<file path="src/rtl/serial_word_tx_pkg.sv">
// serial_word_tx_pkg
//   Shared definitions for the serial word transmitter and its matching
//   receiver: FSM state encoding (3-bit), the idle line level, and a helper
//   for sizing counters.
package serial_word_tx_pkg;

  typedef enum logic [2:0] {
    ST_IDLE   = 3'd0,
    ST_START  = 3'd1,
    ST_DATA   = 3'd2,
    ST_PARITY = 3'd3,
    ST_STOP   = 3'd4
  } state_t;

  localparam logic IDLE_LEVEL = 1'b1;

  // Width needed to count 0..n-1, never less than one bit.
  function automatic int unsigned cnt_width(input int unsigned n);
    return (n > 1) ? $clog2(n) : 1;
  endfunction

endpackage

</file>
<file path="src/rtl/serial_word_tx_bit_period_counter.sv">
// bit_period_counter
//   Free-running 0..DIV-1 counter that marks the last cycle of each serial
//   bit period. Restart forces the count back to 0 so a new frame's first
//   bit period is aligned to the accept edge.
//
//   clk      in   clock
//   clr      in   asynchronous active-low reset
//   restart  in   force count to 0 on this edge
//   tick     out  high during the last cycle (count == DIV-1) of a bit period
module bit_period_counter
  import serial_word_tx_pkg::*;
#(
  parameter int DIV = 16
) (
  input  logic clk,
  input  logic clr,
  input  logic restart,
  output logic tick
);

  localparam int CW = cnt_width(DIV);
  localparam logic [CW-1:0] LAST = CW'(DIV - 1);

  logic [CW-1:0] cnt_q, cnt_d;

  always_comb begin
    cnt_d = cnt_q + 1'b1;
    if (restart || (cnt_q == LAST)) begin
      cnt_d = '0;
    end
  end

  always_ff @(posedge clk or negedge clr) begin
    if (!clr) begin
      cnt_q <= '0;
    end else begin
      cnt_q <= cnt_d;
    end
  end

  // With DIV=1 the count is stuck at 0 and tick is permanently high.
  assign tick = (cnt_q == LAST);

endmodule

</file>
<file path="src/rtl/serial_word_tx.sv">
// serial_word_tx
//   Parallel-to-serial frame transmitter. Accepts an N-bit word over a
//   valid/ready handshake and sends start bit, N data bits, optional even
//   parity bit and stop bit, each held for DIV clocks.
//
//   clk       in   clock
//   clr       in   asynchronous active-low reset
//   data_in   in   word to send, sampled on the accept edge only
//   in_valid  in   producer has a word
//   in_ready  out  high only in IDLE
//   tx        out  serial line, idle high
//   busy      out  frame in progress
//   done      out  one-cycle pulse after a stop bit completes
//
//   state  | meaning
//   -------+-------------------------------------------------
//   IDLE   | line high, ready for a word (also the done cycle)
//   START  | start bit (line low)
//   DATA   | shifting out data bits, LSB of shift reg on line
//   PARITY | even parity of the captured word
//   STOP   | stop bit (line high); last tick returns to IDLE
module serial_word_tx
  import serial_word_tx_pkg::*;
#(
  parameter int N         = 8,
  parameter int DIV       = 16,
  parameter int MSB_FIRST = 0,
  parameter int PARITY_EN = 0
) (
  input  logic         clk,
  input  logic         clr,
  input  logic [N-1:0] data_in,
  input  logic         in_valid,
  output logic         in_ready,
  output logic         tx,
  output logic         busy,
  output logic         done
);

  localparam int BW = cnt_width(N);
  localparam logic [BW-1:0] LAST_BIT = BW'(N - 1);

  state_t        state_q, state_d;
  logic [N-1:0]  shift_q, shift_d;
  logic [BW-1:0] bit_cnt_q, bit_cnt_d;
  logic          parity_q, parity_d;
  logic          done_q, done_d;
  logic          accept;
  logic          tick;
  logic [N-1:0]  load_word;

  assign accept = in_valid && (state_q == ST_IDLE);

  bit_period_counter #(.DIV(DIV)) u_bit_period_counter (
    .clk     (clk),
    .clr     (clr),
    .restart (accept),
    .tick    (tick)
  );

  // MSB-first is handled by loading the word bit-reversed, so the shift
  // path is always load / shift-right with bit 0 on the line.
  always_comb begin
    load_word = data_in;
    if (MSB_FIRST != 0) begin
      for (int i = 0; i < N; i++) begin
        load_word[i] = data_in[N-1-i];
      end
    end
  end

  always_comb begin
    state_d   = state_q;
    shift_d   = shift_q;
    bit_cnt_d = bit_cnt_q;
    parity_d  = parity_q;
    done_d    = 1'b0;
    unique case (state_q)
      ST_IDLE: begin
        if (accept) begin
          state_d   = ST_START;
          shift_d   = load_word;
          bit_cnt_d = '0;
          parity_d  = ^data_in;
        end
      end
      ST_START: begin
        if (tick) state_d = ST_DATA;
      end
      ST_DATA: begin
        if (tick) begin
          shift_d = shift_q >> 1;
          if (bit_cnt_q == LAST_BIT) begin
            state_d = (PARITY_EN != 0) ? ST_PARITY : ST_STOP;
          end else begin
            bit_cnt_d = bit_cnt_q + 1'b1;
          end
        end
      end
      ST_PARITY: begin
        if (tick) state_d = ST_STOP;
      end
      ST_STOP: begin
        if (tick) begin
          state_d = ST_IDLE;
          done_d  = 1'b1;
        end
      end
      default: state_d = ST_IDLE;
    endcase
  end

  always_ff @(posedge clk or negedge clr) begin
    if (!clr) begin
      state_q   <= ST_IDLE;
      shift_q   <= '0;
      bit_cnt_q <= '0;
      parity_q  <= 1'b0;
      done_q    <= 1'b0;
    end else begin
      state_q   <= state_d;
      shift_q   <= shift_d;
      bit_cnt_q <= bit_cnt_d;
      parity_q  <= parity_d;
      done_q    <= done_d;
    end
  end

  // Line level decoded from registered state only, so an async reset
  // returns it high immediately.
  always_comb begin
    tx = IDLE_LEVEL;
    case (state_q)
      ST_START:  tx = ~IDLE_LEVEL;
      ST_DATA:   tx = shift_q[0];
      ST_PARITY: tx = parity_q;
      default:   tx = IDLE_LEVEL;
    endcase
  end

  assign in_ready = (state_q == ST_IDLE);
  assign busy     = (state_q != ST_IDLE);
  assign done     = done_q;

endmodule
</file>
<file path="config.mk">
export PLATFORM = asap7
export DESIGN_NAME = serial_word_tx
export DESIGN_NICKNAME = d
export VERILOG_FILES = /design/src/rtl/serial_word_tx_pkg.sv /design/src/rtl/serial_word_tx_bit_period_counter.sv /design/src/rtl/serial_word_tx.sv
export SDC_FILE = /design/constraint.sdc
export NUM_CORES = 1
export LEC_CHECK = 0
export BUFFER_PORTS_ARGS = -buffer_cell BUFx2_ASAP7_75t_R
export CAP_MARGIN = 5
export CORE_UTILIZATION = 40
export CORNER = BC
export DETAILED_ROUTE_END_ITERATION = 8
export SKIP_LAST_GASP = 1
export SLEW_MARGIN = 20
export SYNTH_ARGS = -nofsm -noshare
export SYNTH_HDL_FRONTEND = slang
export SYNTH_SLANG_ARGS = --single-unit
</file>
<file path="constraint.sdc">
# times in ps, capacitances in fF
create_clock -name clk -period 240 [get_ports clk]
set_input_delay 12 -clock clk [delete_from_list [all_inputs] [get_ports clk]]
set_output_delay 12 -clock clk [all_outputs]
set_load 0.5 [all_outputs]
</file>
==> flow_metrics.py, run 1 <==
metrics = {
    "critical_path": {
        "critPathSlowestCell": "DFFASRHQNx1",
        "criticalPathCategory": "register to register",
        "crit_family": "simple AND/OR/NAND/NOR gates",
        "slowest_delay_ps": 57,
        "cp-end-kind": "register",
        "arrival_ps": 208,
        "worst-path-buf-inv": 1,
        "reg2reg_from": "u_bit_period_counter.cnt_q[0]",
        "worstPathRequired_ps": 262,
        "worstPathMaxFanout": 11,
        "start_kind": "register",
        "startpoint": "u_bit_period_counter.cnt_q[0]",
        "cp_cell_sequence": "OR4x1, OR3x2, INVx1, AO221x2",
    },
    "drt": {
        "drt_first_pass_iters": 4,
        "wl_um": 275,
        "dr_total_vias": 1089,
        "drtIter0Drc": 18,
        "via_per_inst": 5.64,
        "wire_per_inst_um": 1.42,
        "drc": 0,
        "ant_nets": 0,
    },
    "worst_hold_path": {
        "min_path_type": "primary input to register",
        "worstHoldStart": "data_in[7]",
    },
    "logic_synthesis": {
        "synth_commonest_cells": "DFFASRHQNx1 (20), INVx1 (16), AND3x1 (7), XNOR2x2 (7), OR3x1 (6)",
        "synth_most_common_cell": "DFFASRHQNx1",
        "syn_inst": 107,
        "synth_ff_type": "DFFASRHQNx1",
        "ys_ff_latch": 20,
        "yosysSeqAreaShare": 0.471,
        "synthesis.area_sq_um": 16.1,
        "avgSynthCellArea_sq_um": 0.150,
        "synth_cell_types": 29,
        "synth.top_cell.area_share": 0.471,
        "yosys.area.top_type": "DFFASRHQNx1",
        "ys_async_sr_fraction": 1.00,
        "yosys-top-cells-area": "DFFASRHQNx1 (47%), XNOR2x2 (7.0%), INVx1 (4.3%), AO221x2 (4.0%), AND3x1 (3.8%)",
        "yosys_warnings": 1,
    },
    "status": {
        "status": "finished clean",
    },
    "timing": {
        "min_period_over_period": 0.774,
        "finalCriticalPeriod_ps": 186,
        "hold_violations": 0,
        "tightest_slew_ps": 73.2,
        "holdWs_ps": 2.51,
        "max_clock_freq_mhz": 5380,
        "maxSlewViolCount": 0,
        "fin_setup_tns_ps": 0,
        "relSlewSlack": 0.771,
        "fin_skew_ps": 2.82,
        "finalSetupViolCount": 0,
        "worst_slack_ps": 54.2,
        "rsz0062_at_grt": "no",
    },
    "cts": {
        "h-tree-depth": 1,
        "cts_tree": "built",
        "cts_resized": 0,
        "clock_latency_ps": 35,
        "clock_path_buffers": 2,
        "cts_buffers": 3,
        "clk_pin_slew_worst_paths_ps": 26,
        "root_buffer": "BUFx2",
        "cts.sink_count": 20,
        "postCtsSetupBuffers": 0,
    },
    "pwr": {
        "pwr-share-seq": 0.451,
        "power_frac_comb": 0.412,
        "clock_power_share": 0.137,
        "p_int_uw": 356,
        "p_leak_nw": 9.20,
        "power_density_nw_per_um2": 27900,
        "p_sw_uw": 194,
        "peakVddDrop_mv": 5.54,
        "sw_frac_of_total": 0.353,
    },
    "layout": {
        "nNetsFinal": 159,
        "fin_area_sq_um": 19.7,
        "regArea_sq_um": 7.58,
        "fillCellCount": 206,
        "multi_input_area_sq_um": 7.13,
        "area_delta_synth_final_pct": 22.5,
        "n_antenna_cell": 0,
        "drive_gt1_frac": 0.354,
    },
    "run": {
        "max_cap_violations": 0,
    },
    "floorplan": {
        "die_area_sq_um": 69.6,
        "die-height_um": 8.34,
        "initial_core_util": 0.414,
        "core_area_sq_um": 38.9,
        "row_count": 23,
        "die_x_um": 8.34,
        "pin_count": 15,
    },
    "place": {
        "io_buffers": 14,
        "dpl_worst_slack_ps": 59.1,
        "dp_hpwl_um": 211,
        "placed_area_sq_um": 18.7,
        "place_congestion": 0.469,
    },
    "grt": {
        "grt_max_degree": 21,
        "grt_usage": 0.0534,
        "grt_pass1_wl_um": 462,
        "grt_pass1_vias": 1079,
        "grt_overflow_total": 0,
    },
}
-- through the flow --
step           cells  power [mW]  utilization
2_1_floorplan    126       0.449            -
3_3_place_gp     181       0.474        0.482
3_5_place_dp     181       0.477        0.482
4_1_cts          193       0.554        0.507
5_1_grt          193       0.572        0.507
6_report         193       0.550        0.507
-- tightest hold or removal path: cells and delay by family --
kind	cells	cell delay, ps
AOI/OAI and AO/OA	1	16
buffers and inverters	2	24
-- area by class of cell --
type / count / area share
clock buffers: 4 / 0.0200
inverters: 16 / 0.0355
multi-input cells: 64 / 0.362
flip-flops and latches: 20 / 0.385
well taps: 46 / 0.0680
tie cells: 20 / 0.0444
repair buffers: 23 / 0.0858
-- routing by layer --
metal | vias up | share of wire | GRT usage | wire (um)
M1 | 418 | - | - | -
M2 | 600 | 0.38 | 0.120 | 104
M3 | 58 | 0.49 | 0.104 | 134
M4 | 13 | 0.084 | 0.0139 | 23
M5 | 0 | 0.044 | 0.0248 | 12
M6 | 0 | 0 | 0 | 0
M7 | - | 0 | 0 | 0
-- flip-flops by register name, indices dropped and copies added, names as in the netlist --
register,flops
state_q,3
u_bit_period_counter.cnt_q,4
parity_q,1
shift_q,8
bit_cnt_q,3
done,1
-- cell families (layout without fill, tap and decap cells) --
family | after synthesis | count (layout) | synth area share
other | 1 | 20 | 0.00272
and+or+nand+nor | 32 | 32 | 0.179
DFF | 20 | 20 | 0.471
AOI/OAI and AO/OA | 24 | 24 | 0.184
xor gates and xnor gates | 8 | 8 | 0.0797
buffers and inverters | 22 | 43 | 0.0833
-- worst paths after layout --
path	end	slack, ps	cells past startpoint
setup reg to reg	shift_q[2]	54	4
min in group asynchronous	u_bit_period_counter.cnt_q[2]	5	3
hold reg to reg	shift_q[4]	40	1
setup / recovery	shift_q[2]	54	4
hold / removal	shift_q[7]	3	3
max in group asynchronous	bit_cnt_q[1]	219	3
-- placed cells by master, fill, tap and decap left out, drive strengths merged, types with 5 or more instances in the layout --
master     Yosys  final
AND3           7      7
AO221          6      6
BUF            6     27
DFFASRHQN     20     20
INV           16     16
NAND2          5      5
NOR2           5      5
OAI21          5      5
OR3            8      8
TIEHI          1     20
XNOR2          7      7
-- power by group through the flow --
stage	Clock [mW]	Sequential, mW	Combinational [mW]
final	0.0754	0.248	0.227
after global routing	0.0804	0.253	0.239
after CTS	0.0775	0.249	0.228
after detailed placement	0	0.252	0.225
after global placement	0	0.251	0.223
after floorplan	0	0.232	0.217
-- repair_timing --
item | 4_1_cts | 5_1_grt
endpoints found under the setup margin | 0 | 0
hold endpoints to repair | 26 | 0
hold buffers | 8 | 0
(Power assumes the default switching activity.)
==> run 2, diff against run 1 <==
- ABC_AREA: default -> 1
- clock period: 240 -> 160 ps (I/O delays scaled with it)
==> run 2 against run 1 <==
  * The run now ends with negative setup slack unresolved
  * Die area grew 13%
  * Flip-flop and latch count is the same
  * Register-to-register slack lost 72 ps
  * Count of clock-buffer cells in the layout shrank 1
  * Hold slack lost 1.7 ps
==> flow_metrics.py, run 2 <==
metrics = {
    "status": {
        "status": "finished with violations",
        "violations": "negative setup slack",
    },
    "drt": {
        "wl_m4_um": 16,
        "wl_m2_um": 126,
        "drt_first_pass_iters": 3,
        "drtIter0Drc": 7,
        "drc": 0,
        "wire_per_inst_um": 1.23,
        "dr_total_vias": 1363,
        "via_per_inst": 5.14,
        "m3_wirelength_um": 177,
        "wl_um": 327,
        "ant_nets": 0,
    },
    "logic_synthesis": {
        "synth.top_cell.area_share": 0.402,
        "yosys-top-cells-area": "DFFASRHQNx1 (40%), OAI21x1 (8.7%), NAND2x1 (7.9%), AOI21x1 (6.8%), XOR2x2 (6.8%)",
        "yosys.area.top_type": "DFFASRHQNx1",
        "synth_commonest_cells": "DFFASRHQNx1 (20), NAND2x1 (17), INVx1 (15)",
        "yosys_warnings": 1,
        "synth_most_common_cell": "DFFASRHQNx1",
        "yosysSeqAreaShare": 0.402,
        "synthesis.area_sq_um": 18.8,
        "synth_cell_types": 23,
        "synth_ff_type": "DFFASRHQNx1",
        "avgSynthCellArea_sq_um": 0.146,
        "ys_async_sr_fraction": 1.00,
        "ys_ff_latch": 20,
        "syn_inst": 129,
    },
    "grt": {
        "grt_max_degree": 21,
        "grt_pass1_vias": 1403,
        "grt_pass1_wl_um": 591,
        "grt_usage": 0.0587,
        "grt_overflow_total": 0,
    },
    "cts": {
        "root_buffer": "BUFx2",
        "cts.sink_count": 20,
        "cts_tree": "built",
        "clk_pin_slew_worst_paths_ps": 28,
        "clock_path_buffers": 2,
        "h-tree-depth": 1,
        "clock_latency_ps": 35,
        "cts_buffers": 3,
    },
    "critical_path": {
        "start_kind": "register",
        "worst-path-buf-inv": 3,
        "reg2reg_depth": 9,
        "cp_cell_sequence": "BUFx6f, NAND2x2, BUFx6f, OA211x2, OAI21x1, BUFx3",
        "reg2reg_from": "state_q[2]",
        "worstPathMaxFanout": 5,
        "criticalPathCategory": "register to output pin",
        "cp-end-kind": "output pin",
        "worstPathRequired_ps": 152,
        "r2r-end": "shift_q[0]",
        "slowest_delay_ps": 46,
        "arrival_ps": 171,
        "critPathSlowestCell": "DFFASRHQNx1",
        "crit_family": "flip-flops",
        "crit_top_cell": "BUFx6f",
        "r2r_slack_ps": -18,
    },
    "timing": {
        "rsz0062_at_grt": "yes",
        "max_clock_freq_mhz": 5580,
        "hold_violations": 0,
        "maxSlewViolCount": 0,
        "finalSetupViolCount": 18,
        "fin_skew_ps": 3.24,
        "finalCriticalPeriod_ps": 179,
        "worst_slack_ps": -19.1,
        "tightest_slew_ps": 66.2,
        "holdWs_ps": 0.779,
        "min_period_over_period": 1.12,
        "relSlewSlack": 0.793,
    },
    "layout": {
        "fin_area_sq_um": 28.4,
        "drive_gt1_frac": 0.526,
        "fillCellCount": 231,
        "final_cell_mix": "BUFx2 (25), BUFx3 (24), DFFASRHQNx1 (20), TIEHIx1 (20), BUFx6f (18)",
        "nNetsFinal": 227,
        "reg_top3": "shift_q (8), u_bit_period_counter.cnt_q (4)",
        "regArea_sq_um": 7.58,
        "n_antenna_cell": 0,
        "regMostFlops": "shift_q",
        "area_delta_synth_final_pct": 50.9,
        "final_common_cell": "BUFx2",
        "multi_input_area_sq_um": 10.7,
        "layout.cells.non_filler": 265,
        "largest_register_ffs": 8,
    },
    "place": {
        "place_inst": 234,
        "place_congestion": 0.502,
        "dp_hpwl_um": 239,
        "placed_area_sq_um": 24.1,
        "dpl_worst_slack_ps": -8.64,
        "io_buffers": 14,
    },
    "floorplan": {
        "core_area_sq_um": 45.9,
        "die_x_um": 8.86,
        "initial_core_util": 0.410,
        "row_count": 25,
        "die-height_um": 8.86,
        "die_area_sq_um": 78.5,
        "pin_count": 15,
    },
    "pwr": {
        "power_density_nw_per_um2": 46400,
        "p_leak_nw": 17.7,
        "peakVddDrop_mv": 7.99,
    },
    "run": {
        "max_cap_violations": 0,
    },
    "worst_hold_path": {
        "min_path_type": "primary input to async pin",
    },
}
run 2: cell types whose count changed after synthesis, sizes merged, moves of 2 or more:
cell,previous run,this run
NAND2,5,21
NAND3,0,2
OR3,8,0
AOI21,2,11
AND3,7,5
XOR2,1,8
AO221,6,0
NOR2,5,17
BUF,6,2
OAI21,5,14
OA21,4,1
XNOR2,7,1
run 2: worst min-delay path, stage by stage:
cell and delay, ps:
BUFx2 10, BUFx2 12, BUFx2 34
run 2: where the power goes:
part	total (mW)	internal, mW	leakage (nW)	switching, mW
combinational	0.870	0.462	15.2	0.408
clock	0.0925	0.0292	0.179	0.0634
sequential	0.356	0.286	2.29	0.0693
run 2: how the worst max path moves through the flow:
stage / cells past startpoint / slack (ps) / from / to
2_1_floorplan: 8 / -39 / state_q[2] / bit_cnt_q[1]
3_3_place_gp: 8 / -7 / state_q[2] / shift_q[0]
3_5_place_dp: 8 / -9 / state_q[2] / shift_q[0]
4_1_cts: 6 / -19 / state_q[1] / tx
5_1_grt: 6 / -25 / state_q[1] / tx
6_report: 6 / -19 / state_q[1] / tx
run 2: area by class of cell:
type | count | share of cell area
tap | 50 | 0.0513
clock buffer | 3 | 0.00770
clock inverter | 1 | 0.00257
inverter | 17 | 0.0328
sequential | 20 | 0.267
multi-input combinational | 89 | 0.376
tie | 20 | 0.0308
timing repair buffer | 65 | 0.232
run 2: timing repair:
item	CTS	global route
pin swaps	16	6
hold buffers	11	0
resized for setup	32	8
setup endpoints to repair	16	18
setup buffers	14	2
endpoints found under the hold margin	28	0
run 2: layer usage:
metal / global-route usage / part of all wire / vias to the layer above
M4: 0.0143 / 0.049 / 11
M7: 0 / 0 / -
M6: 0 / 0 / 0
M5: 0.0177 / 0.021 / 0
M1: - / - / 558
M3: 0.130 / 0.54 / 38
M2: 0.120 / 0.39 / 756
run 2: per-stage QoR:
stage / power [mW] / setup TNS (ps) / util
global route: 1.36 / -292 / 0.619
detailed placement: 1.03 / -65.1 / 0.524
finish: 1.32 / -195 / 0.619
CTS: 1.29 / -179 / 0.607
global placement: 1.02 / -47.1 / 0.524
floorplan: 0.844 / -332 / -
run 2: cell families after synthesis:
logic type / share of synthesized area
AND/OR/NAND/NOR: 0.278
AO/OA/AOI/OAI: 0.176
flip-flops: 0.402
buffers and inverters: 0.0650
XOR/XNOR: 0.0766
other: 0.00232
==> run 3, diff against run 2 <==
- GPL_ROUTABILITY_DRIVEN: default -> 0
- clock period: 160 -> 150 ps (I/O delays scaled with it)
==> run 3 against run 2 <==
  * The flow still finishes with violations (negative setup slack)
  * Wire length grew 6.7%
  * Via count is 2.5% higher
  * Count of clock-buffer cells in the layout did not move
  * Non-clock buffer count up 8
  * Clock power up 7.7%
  * Largest power group unchanged
  * Highest routed layer unchanged
==> flow_metrics.py, run 3 (same netlist as run 2, synthesis figures left out) <==
metrics = {
    "drt": {
        "drc": 0,
        "wire_per_inst_um": 1.28,
        "wl_um": 349,
        "via_per_inst": 5.12,
        "dr_total_vias": 1397,
        "drt_first_pass_iters": 2,
        "ant_nets": 0,
        "drtIter0Drc": 23,
    },
    "critical_path": {
        "worst-path-buf-inv": 3,
        "cp_cell_sequence": "BUFx6f, NAND2x2, BUFx6f, OA211x2, OAI21x1, BUFx3",
        "worstPathRequired_ps": 143,
        "crit_top_cell": "BUFx6f",
        "reg2reg_from": "state_q[1]",
        "reg2reg_depth": 9,
        "crit_family": "flip-flops",
        "critPathSlowestCell": "DFFASRHQNx1",
        "worstPathMaxFanout": 5,
        "start_kind": "register",
        "arrival_ps": 171,
        "criticalPathCategory": "register to output pin",
        "slowest_delay_ps": 47,
        "r2r-end": "shift_q[1]",
        "r2r_slack_ps": -29,
        "cp-end-kind": "output pin",
    },
    "floorplan": {
        "die_area_sq_um": 78.5,
        "die-height_um": 8.86,
        "row_count": 25,
        "pin_count": 15,
        "initial_core_util": 0.410,
        "core_area_sq_um": 45.9,
        "die_x_um": 8.86,
    },
    "timing": {
        "finalCriticalPeriod_ps": 179,
        "hold_violations": 0,
        "max_clock_freq_mhz": 5590,
        "relSlewSlack": 0.796,
        "fin_skew_ps": 3.48,
        "maxSlewViolCount": 0,
        "min_period_over_period": 1.19,
        "tightest_slew_ps": 65.3,
        "rsz0062_at_grt": "yes",
        "finalSetupViolCount": 21,
        "worst_slack_ps": -28.9,
    },
    "grt": {
        "grt_pass1_vias": 1432,
        "grt_pass1_wl_um": 611,
        "grt_max_degree": 21,
        "grt_usage": 0.0610,
        "grt_overflow_total": 0,
    },
    "layout": {
        "final_common_cell": "BUFx3",
        "n_antenna_cell": 0,
        "largest_register_ffs": 8,
        "nNetsFinal": 235,
        "multi_input_area_sq_um": 10.6,
        "final_cell_mix": "BUFx3 (27), BUFx2 (26), BUFx6f (23)",
        "regMostFlops": "shift_q",
        "reg_top3": "shift_q (8), u_bit_period_counter.cnt_q (4)",
        "drive_gt1_frac": 0.525,
        "regArea_sq_um": 7.58,
        "area_delta_synth_final_pct": 54.7,
        "final_core_util": 0.635,
        "fillCellCount": 245,
    },
    "pwr": {
        "p_leak_nw": 18.7,
        "power_density_nw_per_um2": 50000,
        "total_power_mw": 1.46,
        "peakVddDrop_mv": 7.83,
    },
    "cts": {
        "cts_buffers": 3,
        "h-tree-depth": 1,
        "clock_path_buffers": 2,
        "clk_pin_slew_worst_paths_ps": 28,
        "root_buffer": "BUFx2",
        "cts.sink_count": 20,
        "cts_tree": "built",
        "clock_latency_ps": 36,
    },
    "worst_hold_path": {
        "min_path_type": "primary input to register",
        "worstHoldStart": "data_in[7]",
        "whs_path_depth": 4,
        "hold_end": "shift_q[7]",
    },
    "place": {
        "io_buffers": 14,
        "dp_hpwl_um": 252,
    },
    "run": {
        "max_cap_violations": 0,
    },
    "status": {
        "status": "finished with violations",
        "violations": "negative setup slack",
    },
}
==> run 3: cell types whose count changed in the layout (fill, tap and decap cells not counted), sizes merged <==
cell  previous run  this run
BUF             68        76
==> run 3: layer usage <==
layer	wire, um	vias to the layer above	GRT usage
M1	-	574	-
M2	126	766	0.118
M3	192	46	0.137
M4	20	11	0.0159
M5	10	0	0.0221
M6	0	0	0
M7	0	-	0
==> run 3: worst max path at each step <==
| stage | endpoint | from | depth (start not counted) | slack (ps) |
|---|---|---|---|---|
| after floorplan | bit_cnt_q[1] | state_q[2] | 8 | -49 |
| after global placement | shift_q[0] | state_q[2] | 8 | -17 |
| after detailed placement | shift_q[2] | state_q[2] | 8 | -20 |
| after CTS | tx | state_q[1] | 6 | -29 |
| after global routing | tx | state_q[2] | 6 | -35 |
| final | tx | state_q[1] | 6 | -29 |
==> run 3: layout make-up <==
cell class | instances | share of cell area
multi-input cells | 89 | 0.365
flip-flops and latches | 20 | 0.260
repair buffers | 73 | 0.254
well taps | 50 | 0.0500
inverters | 17 | 0.0315
tie cells | 20 | 0.0300
clock buffers | 3 | 0.00750
clock inverters | 1 | 0.00250
==> run 3: power by group <==
| part | total, mW | internal (mW) | switching [mW] |
|---|---|---|---|
| Clock | 0.0996 | 0.0311 | 0.0685 |
| Combinational | 0.980 | 0.531 | 0.450 |
| Sequential | 0.378 | 0.305 | 0.0724 |
| Total | 1.46 | 0.867 | 0.590 |
==> run 3: worst register-to-register path, stage delays in order, from the launching register on <==
cell and delay (ps):
DFFASRHQNx1 47, BUFx6f 18, NAND2x2 12, NOR2x2 14, NAND2x2 14, INVx4 7, NOR2x2 12, BUFx6f 20
NOR2x2 11, AOI21x1 10
==> run 3: per-stage QoR <==
step           area (sq um)  cells  TNS (ps)  hold slack [ps]  worst slack [ps]
2_1_floorplan          19.7    148      -474            -9.40             -48.6
3_3_place_gp           24.2    236      -179             18.4             -16.9
3_5_place_dp           24.2    236      -205             18.6             -19.7
4_1_cts                28.5    269      -380             6.26             -28.8
5_1_grt                29.1    273      -502             4.37             -35.1
6_report               29.1    273      -401             6.31             -28.9
==> run 3: what timing repair did <==
item                                   in CTS  in global routing
setup buffers                              18                  4
endpoints found under the hold margin      28                  0
setup endpoints to repair                  21                 22
pin swaps                                  15                  8
hold buffers                               12                  0
gates resized for setup                    33                  5
